$ cat src/rtl/proc_mem_pkg.sv
// Shared types and widths for the data-memory responder.
package proc_mem_pkg;

    localparam int unsigned WORD_W = 32;
    localparam int unsigned CNT_W  = 4;

    typedef enum logic [1:0] {
        IDLE = 2'd0,
        WAIT = 2'd1,
        RESP = 2'd2
    } state_t;

    typedef struct packed {
        logic              write;
        logic [WORD_W-1:0] addr;
        logic [WORD_W-1:0] wdata;
    } req_t;

endpackage

$ cat src/rtl/data_mem_responder_if.sv
// Request/response bus between the MEM stage and the data-memory responder.
// The err signal exists only when DMEM_ERR_EN is defined.
interface data_mem_responder_if;
    import proc_mem_pkg::*;

    logic              req_valid;
    logic              req_write;
    logic [WORD_W-1:0] req_addr;
    logic [WORD_W-1:0] req_wdata;
    logic              req_ready;
    logic              rsp_valid;
    logic [WORD_W-1:0] rsp_rdata;
`ifdef DMEM_ERR_EN
    logic              err;
`endif

    modport master (
        output req_valid, req_write, req_addr, req_wdata,
        input  req_ready, rsp_valid, rsp_rdata
`ifdef DMEM_ERR_EN
        , input err
`endif
    );

    modport slave (
        input  req_valid, req_write, req_addr, req_wdata,
        output req_ready, rsp_valid, rsp_rdata
`ifdef DMEM_ERR_EN
        , output err
`endif
    );

endinterface

$ cat src/rtl/dmem_array.sv
// DEPTH x 32 word storage: synchronous write, combinational read, async clear.
module dmem_array
    import proc_mem_pkg::*;
#(
    parameter int unsigned DEPTH = 32
) (
    input  logic                     clk,
    input  logic                     Reset,
    input  logic                     we,
    input  logic [$clog2(DEPTH)-1:0] addr,
    input  logic [WORD_W-1:0]        wdata,
    output logic [WORD_W-1:0]        rdata
);

    logic [WORD_W-1:0] mem [DEPTH];

    // Word write on the clock edge; whole array cleared on reset.
    always_ff @(posedge clk or posedge Reset) begin
        if (Reset) begin
            for (int i = 0; i < int'(DEPTH); i++) begin
                mem[i] <= '0;
            end
        end else if (we) begin
            mem[addr] <= wdata;
        end
    end

    assign rdata = mem[addr];

endmodule

$ cat src/rtl/data_mem_responder.sv
// Data-memory responder with programmable wait states and pipeline stall.
// Optional feature macro: DMEM_ERR_EN (out-of-range addresses flag err
// instead of wrapping modulo DEPTH).
module data_mem_responder
    import proc_mem_pkg::*;
#(
    parameter int unsigned DEPTH   = 32,
    parameter int unsigned LATENCY = 2
) (
    input  logic                 clk,
    input  logic                 Reset,
    data_mem_responder_if.slave  bus,
    output logic                 Stall
);

    localparam int unsigned      IDX_W = $clog2(DEPTH);
    localparam logic [CNT_W-1:0] LAT   = CNT_W'(LATENCY);

    state_t            state;
    logic [CNT_W-1:0]  cnt;
    req_t              lat_req;
    req_t              acc_req;
    logic [WORD_W-1:0] rdata_q;
    logic [WORD_W-1:0] arr_rdata;
    logic              accept;
    logic              access;
    logic              in_range;
    logic              we;

    // Access uses the live bus in IDLE (zero-latency case), else the latched request.
    always_comb begin
        acc_req = lat_req;
        if (state == IDLE) begin
            acc_req.write = bus.req_write;
            acc_req.addr  = bus.req_addr;
            acc_req.wdata = bus.req_wdata;
        end
    end

    assign accept = (state == IDLE) && bus.req_valid;
    assign access = (accept && (LATENCY == 0)) ||
                    ((state == WAIT) && (cnt == CNT_W'(1)));

`ifdef DMEM_ERR_EN
    logic err_q;
    assign in_range = acc_req.addr < WORD_W'(DEPTH);
    assign bus.err  = err_q && (state == RESP);
`else
    logic addr_hi_unused;
    assign in_range       = 1'b1;
    assign addr_hi_unused = ^acc_req.addr[WORD_W-1:IDX_W];
`endif

    assign we = access && acc_req.write && in_range;

    dmem_array #(.DEPTH(DEPTH)) u_array (
        .clk   (clk),
        .Reset (Reset),
        .we    (we),
        .addr  (acc_req.addr[IDX_W-1:0]),
        .wdata (acc_req.wdata),
        .rdata (arr_rdata)
    );

    // Request FSM, wait counter and response data capture.
    always_ff @(posedge clk or posedge Reset) begin
        if (Reset) begin
            state   <= IDLE;
            cnt     <= '0;
            lat_req <= '0;
            rdata_q <= '0;
`ifdef DMEM_ERR_EN
            err_q   <= 1'b0;
`endif
        end else begin
            case (state)
                IDLE: begin
                    if (bus.req_valid) begin
                        lat_req <= acc_req;
                        cnt     <= LAT;
                        state   <= (LATENCY == 0) ? RESP : WAIT;
                    end
                end
                WAIT: begin
                    cnt <= cnt - CNT_W'(1);
                    if (cnt == CNT_W'(1)) begin
                        state <= RESP;
                    end
                end
                RESP:    state <= IDLE;
                default: state <= IDLE;
            endcase
            if (access) begin
                rdata_q <= (acc_req.write || !in_range) ? '0 : arr_rdata;
`ifdef DMEM_ERR_EN
                err_q   <= !in_range;
`endif
            end
        end
    end

    // Handshake and stall decode; forced low while reset is held.
    assign bus.req_ready = (state == IDLE) && !Reset;
    assign bus.rsp_valid = (state == RESP);
    assign bus.rsp_rdata = rdata_q;
    assign Stall         = !Reset && (accept || (state == WAIT));

endmodule
$ cat src/flat_wrapper.sv
// flat-port wrapper written by rule: the top's interface ports become plain ports
module data_mem_responder_flat import proc_mem_pkg::*;
#(
    parameter int unsigned DEPTH   = 32,
    parameter int unsigned LATENCY = 2
)
  (clk, Reset, Stall, bus_req_valid, bus_req_write, bus_req_addr, bus_req_wdata, bus_req_ready, bus_rsp_valid, bus_rsp_rdata);
  data_mem_responder_if bus_i ();
  input  logic clk;
  input  logic Reset;
  output logic Stall;
  input wire logic [$bits(bus_i.req_valid)-1:0] bus_req_valid;
  input wire logic [$bits(bus_i.req_write)-1:0] bus_req_write;
  input wire logic [$bits(bus_i.req_addr)-1:0] bus_req_addr;
  input wire logic [$bits(bus_i.req_wdata)-1:0] bus_req_wdata;
  output wire logic [$bits(bus_i.req_ready)-1:0] bus_req_ready;
  output wire logic [$bits(bus_i.rsp_valid)-1:0] bus_rsp_valid;
  output wire logic [$bits(bus_i.rsp_rdata)-1:0] bus_rsp_rdata;
  assign bus_i.req_valid = bus_req_valid;
  assign bus_i.req_write = bus_req_write;
  assign bus_i.req_addr = bus_req_addr;
  assign bus_i.req_wdata = bus_req_wdata;
  assign bus_req_ready = bus_i.req_ready;
  assign bus_rsp_valid = bus_i.rsp_valid;
  assign bus_rsp_rdata = bus_i.rsp_rdata;
  data_mem_responder #(.DEPTH(DEPTH), .LATENCY(LATENCY)) u_core (.clk(clk), .Reset(Reset), .bus(bus_i), .Stall(Stall));
endmodule
$ cat config.mk
export PLATFORM = asap7
export DESIGN_NAME = data_mem_responder_flat
export DESIGN_NICKNAME = d
export VERILOG_FILES = /design/src/rtl/proc_mem_pkg.sv /design/src/rtl/data_mem_responder_if.sv /design/src/rtl/dmem_array.sv /design/src/rtl/data_mem_responder.sv /design/src/flat_wrapper.sv
export SDC_FILE = /design/constraint.sdc
export NUM_CORES = 2
export LEC_CHECK = 0
export BUFFER_PORTS_ARGS = -buffer_cell BUFx2_ASAP7_75t_R
export CAP_MARGIN = 20
export CELL_PAD_IN_SITES_DETAIL_PLACEMENT = 0
export CELL_PAD_IN_SITES_GLOBAL_PLACEMENT = 2
export CORE_MARGIN = 1
export CORE_UTILIZATION = 45
export CORNER = TC
export DETAILED_ROUTE_END_ITERATION = 12
export GPL_TIMING_DRIVEN = 0
export HOLD_SLACK_MARGIN = 12.0
export PLACE_DENSITY_LB_ADDON = 0.2
export SLEW_MARGIN = 10
export SYNTH_ARGS = -nofsm -noshare
export SYNTH_HDL_FRONTEND = slang
export SYNTH_SLANG_ARGS = --single-unit
$ cat constraint.sdc
# times in ps, capacitances in fF
create_clock -name clk -period 7050 [get_ports clk]
set_input_delay 1410 -clock clk [delete_from_list [all_inputs] [get_ports clk]]
set_output_delay 1410 -clock clk [all_outputs]
set_load 0.5 [all_outputs]
==> results.txt <==
worst vdd ir - 0.4280 mV
switching pwr - 0.3763 mW
top_reg_cell synth - DFFASRHQNx1
Seq/Total Area, Yosys - 0.5073
final non-filler cell total - 7,179
area grow syn2layout - 13.66%
status - completed
first-iteration detailed-routing DRC count - 1,375
TritonCTS Buffers - 66
clock share of power - 0.182
most numerous cell in the Yosys netlist - DFFASRHQNx1
unrepaired setup endpoints after global routing - false
worst path required time - 5640 ps
Combinational Power Share - 0.489
Synth async-reset ratio - 1.000
final number of hold-violating endpoints - 0
largest cells by area after synthesis - DFFASRHQNx1 (51%), OA21x2 (13%), NAND2x1 (11%), AO21x1 (9.0%), BUFx2 (3.7%)
M3 WL - 12.97 mm
setup bufs post-CTS - 0
Rows - 157
share of post-route cells with drive strength above 1 - 0.3112
largest net degree at the start of global routing - 52
Tot GR Track Use - 0.1578
Post-Route WL - 27.21 mm
sw frac - 0.3756
CTS resizes - 0
final core utilization - 0.5166
hpwl dp - 20.57 mm
Synth Register Bits - 1,100
vias - 62.42k
Critical Path AT - 1874 ps
power per standard cell area - 1072 nW/µm²
top-area cell type share of the netlist area - 0.5073
Max Clock Skew - 11.65 ps
Initial Utilization - 0.4546
TNS Setup - 0 ps
DRC Markers - 0
post-synth cell types - 28
Antenna Diode Count - 0
Die Footprint - 2002 µm²
Vias/cell - 8.695
io pins - 103
LEAKAGE - 805.6 nW
Placer Congestion - 0.6419
M4 wire length - 3.483 mm
Worst Max-Slew Pin Slew - 143.0 ps
Synth area leader - DFFASRHQNx1
CTS Buffer Depth - 3
global-route wire length before repair - 36.93 mm
Clock Latency Late Sink - 99 ps
crit end category - output port
HP Class - flip-flop to flip-flop
root buf cell - BUFx16f
Slew Viols, Final - 0
Nets - 6,804
Gate Count Post-Synth - 5,469
total gr overflow - 0
CTS H-tree depth - 3
antenna-violating nets left - 0
slew margin rel. - 0.5533
final number of setup-violating endpoints - 0
fin crit period - 3284 ps
Int Power - 0.6246 mW
wl on M2 - 10.03 mm
Final Cycle Share - 0.4658
Max Fclk - 0.3045 GHz
final hold slack - 66.23 ps
max_cap viols - 0
Crit Path Category - input pin to output port
Placed Cells - 7,061
total power - 1.002 mW
Post-synth top cells - DFFASRHQNx1 (1,100), NAND2x1 (1,031), OA21x2 (1,027)
vias in the first global route - 51.03k
Pre-antenna DRT Iters - 5
core region area - 1808 µm²
critical path startpoint category - input pin
CTS Sinks - 1,100
Crit Path Max Fanout - 51
Port Buffers - 75
sequential share of power - 0.329
number of fill cells - 9,503
worst reg2reg setup slack - 6514 ps
Synth Cell Area - 822.0 µm²
Chip Height - 44.74 µm
Synth warnings - 1
routed length per placed instance - 3.790 µm
hold-fix buffers at CTS - 0
syn avg cell area - 0.1503 µm²
CTS clock-pin slew for the worst setup and hold paths - 20 ps
clock tree from TritonCTS - built
Die W - 44.74 µm
[cell type report]
cell class                      count  area (µm²)  area share
Buffer                            574       46.48     0.04975
Clock buffer                      109       35.91     0.03844
Clock inverter                      9      0.8456   0.0009051
Inverter                           45       2.027    0.002169
Multi-Input combinational cell   3749       356.5      0.3816
Sequential cell                  1100       417.0      0.4463
Tap cell                          393       11.46     0.01227
Tie cell                         1100       48.11     0.05150
Timing Repair Buffer              100       15.94     0.01706
[power groups by stage]
stage	combinational (mW)	clock (mW)	sequential, mW
CTS	0.485	0.183	0.329
global placement	0.480	0	0.358
floorplan	0.380	0	0.343
finish	0.490	0.182	0.330
detailed placement	0.483	0	0.333
global route	0.503	0.188	0.332
[through the flow]
stage / cell area [µm²] / setup WS [ps]
after global placement: 887.0 / -688.6
final: 934.3 / 3766
after detailed placement: 897.5 / 3874
after CTS: 934.3 / 3867
after global routing: 934.3 / 3763
after floorplan: 870.1 / 615.4
[logic make-up after synthesis]
| family | count (synthesis) | synth area share |
|---|---|---|
| compound gates | 2035 | 0.2459 |
| simple gates | 1714 | 0.1879 |
| flops | 1100 | 0.5073 |
| buf+inv | 619 | 0.05896 |
| other cells | 1 | 0.00005321 |
[final timing paths]
kind / depth (start not counted) / startpoint / endpoint
min: 1 / u_core.cnt[0]$_DFFE_PP0P_ / u_core.cnt[0]$_DFFE_PP0P_
max: 9 / Reset / Stall
max reg2reg: 9 / u_core.state[1]$_DFFE_PP0P_ / u_core.bus.rsp_rdata[7]$_DFFE_PP0P_
min in group asynchronous: 2 / Reset / u_core.u_array.mem[399]$_DFFE_PP0P_
max in group asynchronous: 7 / Reset / u_core.u_array.mem[1]$_DFFE_PP0P_
min reg2reg: 1 / u_core.cnt[0]$_DFFE_PP0P_ / u_core.cnt[0]$_DFFE_PP0P_
[critical path: stages]
cell and delay, ps:
BUFx2 18, INVx4 19, BUFx24 38, BUFx24 39, BUFx24 55, BUFx24 52
BUFx24 51, AND2x2 44, BUFx2 19
[state kept, by name, summed over array words and instances (netlist names)]
name	cells
u_core.u_array.mem	1024
u_core.lat_req	38
u_core.bus.rsp_rdata	32
u_core.cnt	4
u_core.state	2
[layer usage]
metal	share of wire	vias to the layer above	GRT usage
M4	0.13	304	0.05362
M5	0.026	11	0.02698
M2	0.37	37020	0.3854
M3	0.48	5011	0.3122
M6	0.00062	0	0
M1	-	20076	-
M7	0	-	0
[layout by cell type, fill, tap and decap left out, types with 2 or more instances in the layout]
cell type,n
BUFx6f,29
BUFx24,83
AOI21x1,4
OR3x2,2
TIEHIx1,1100
DFFASRHQNx1,1100
BUFx8,14
BUFx3,107
AO21x1,842
BUFx16f,13
AND2x2,6
OAI22x1,128
INVx4,4
BUFx2,502
NOR2x1,75
OA21x2,1027
INVx1,43
INVx3,3
OR3x1,23
OR4x1,33
AND3x1,2
OR2x2,281
BUFx10,13
NAND2x1,1031
AND4x1,257
BUFx4f,22
AO22x1,32
No activity file was read; power rests on OpenSTA's default activity.
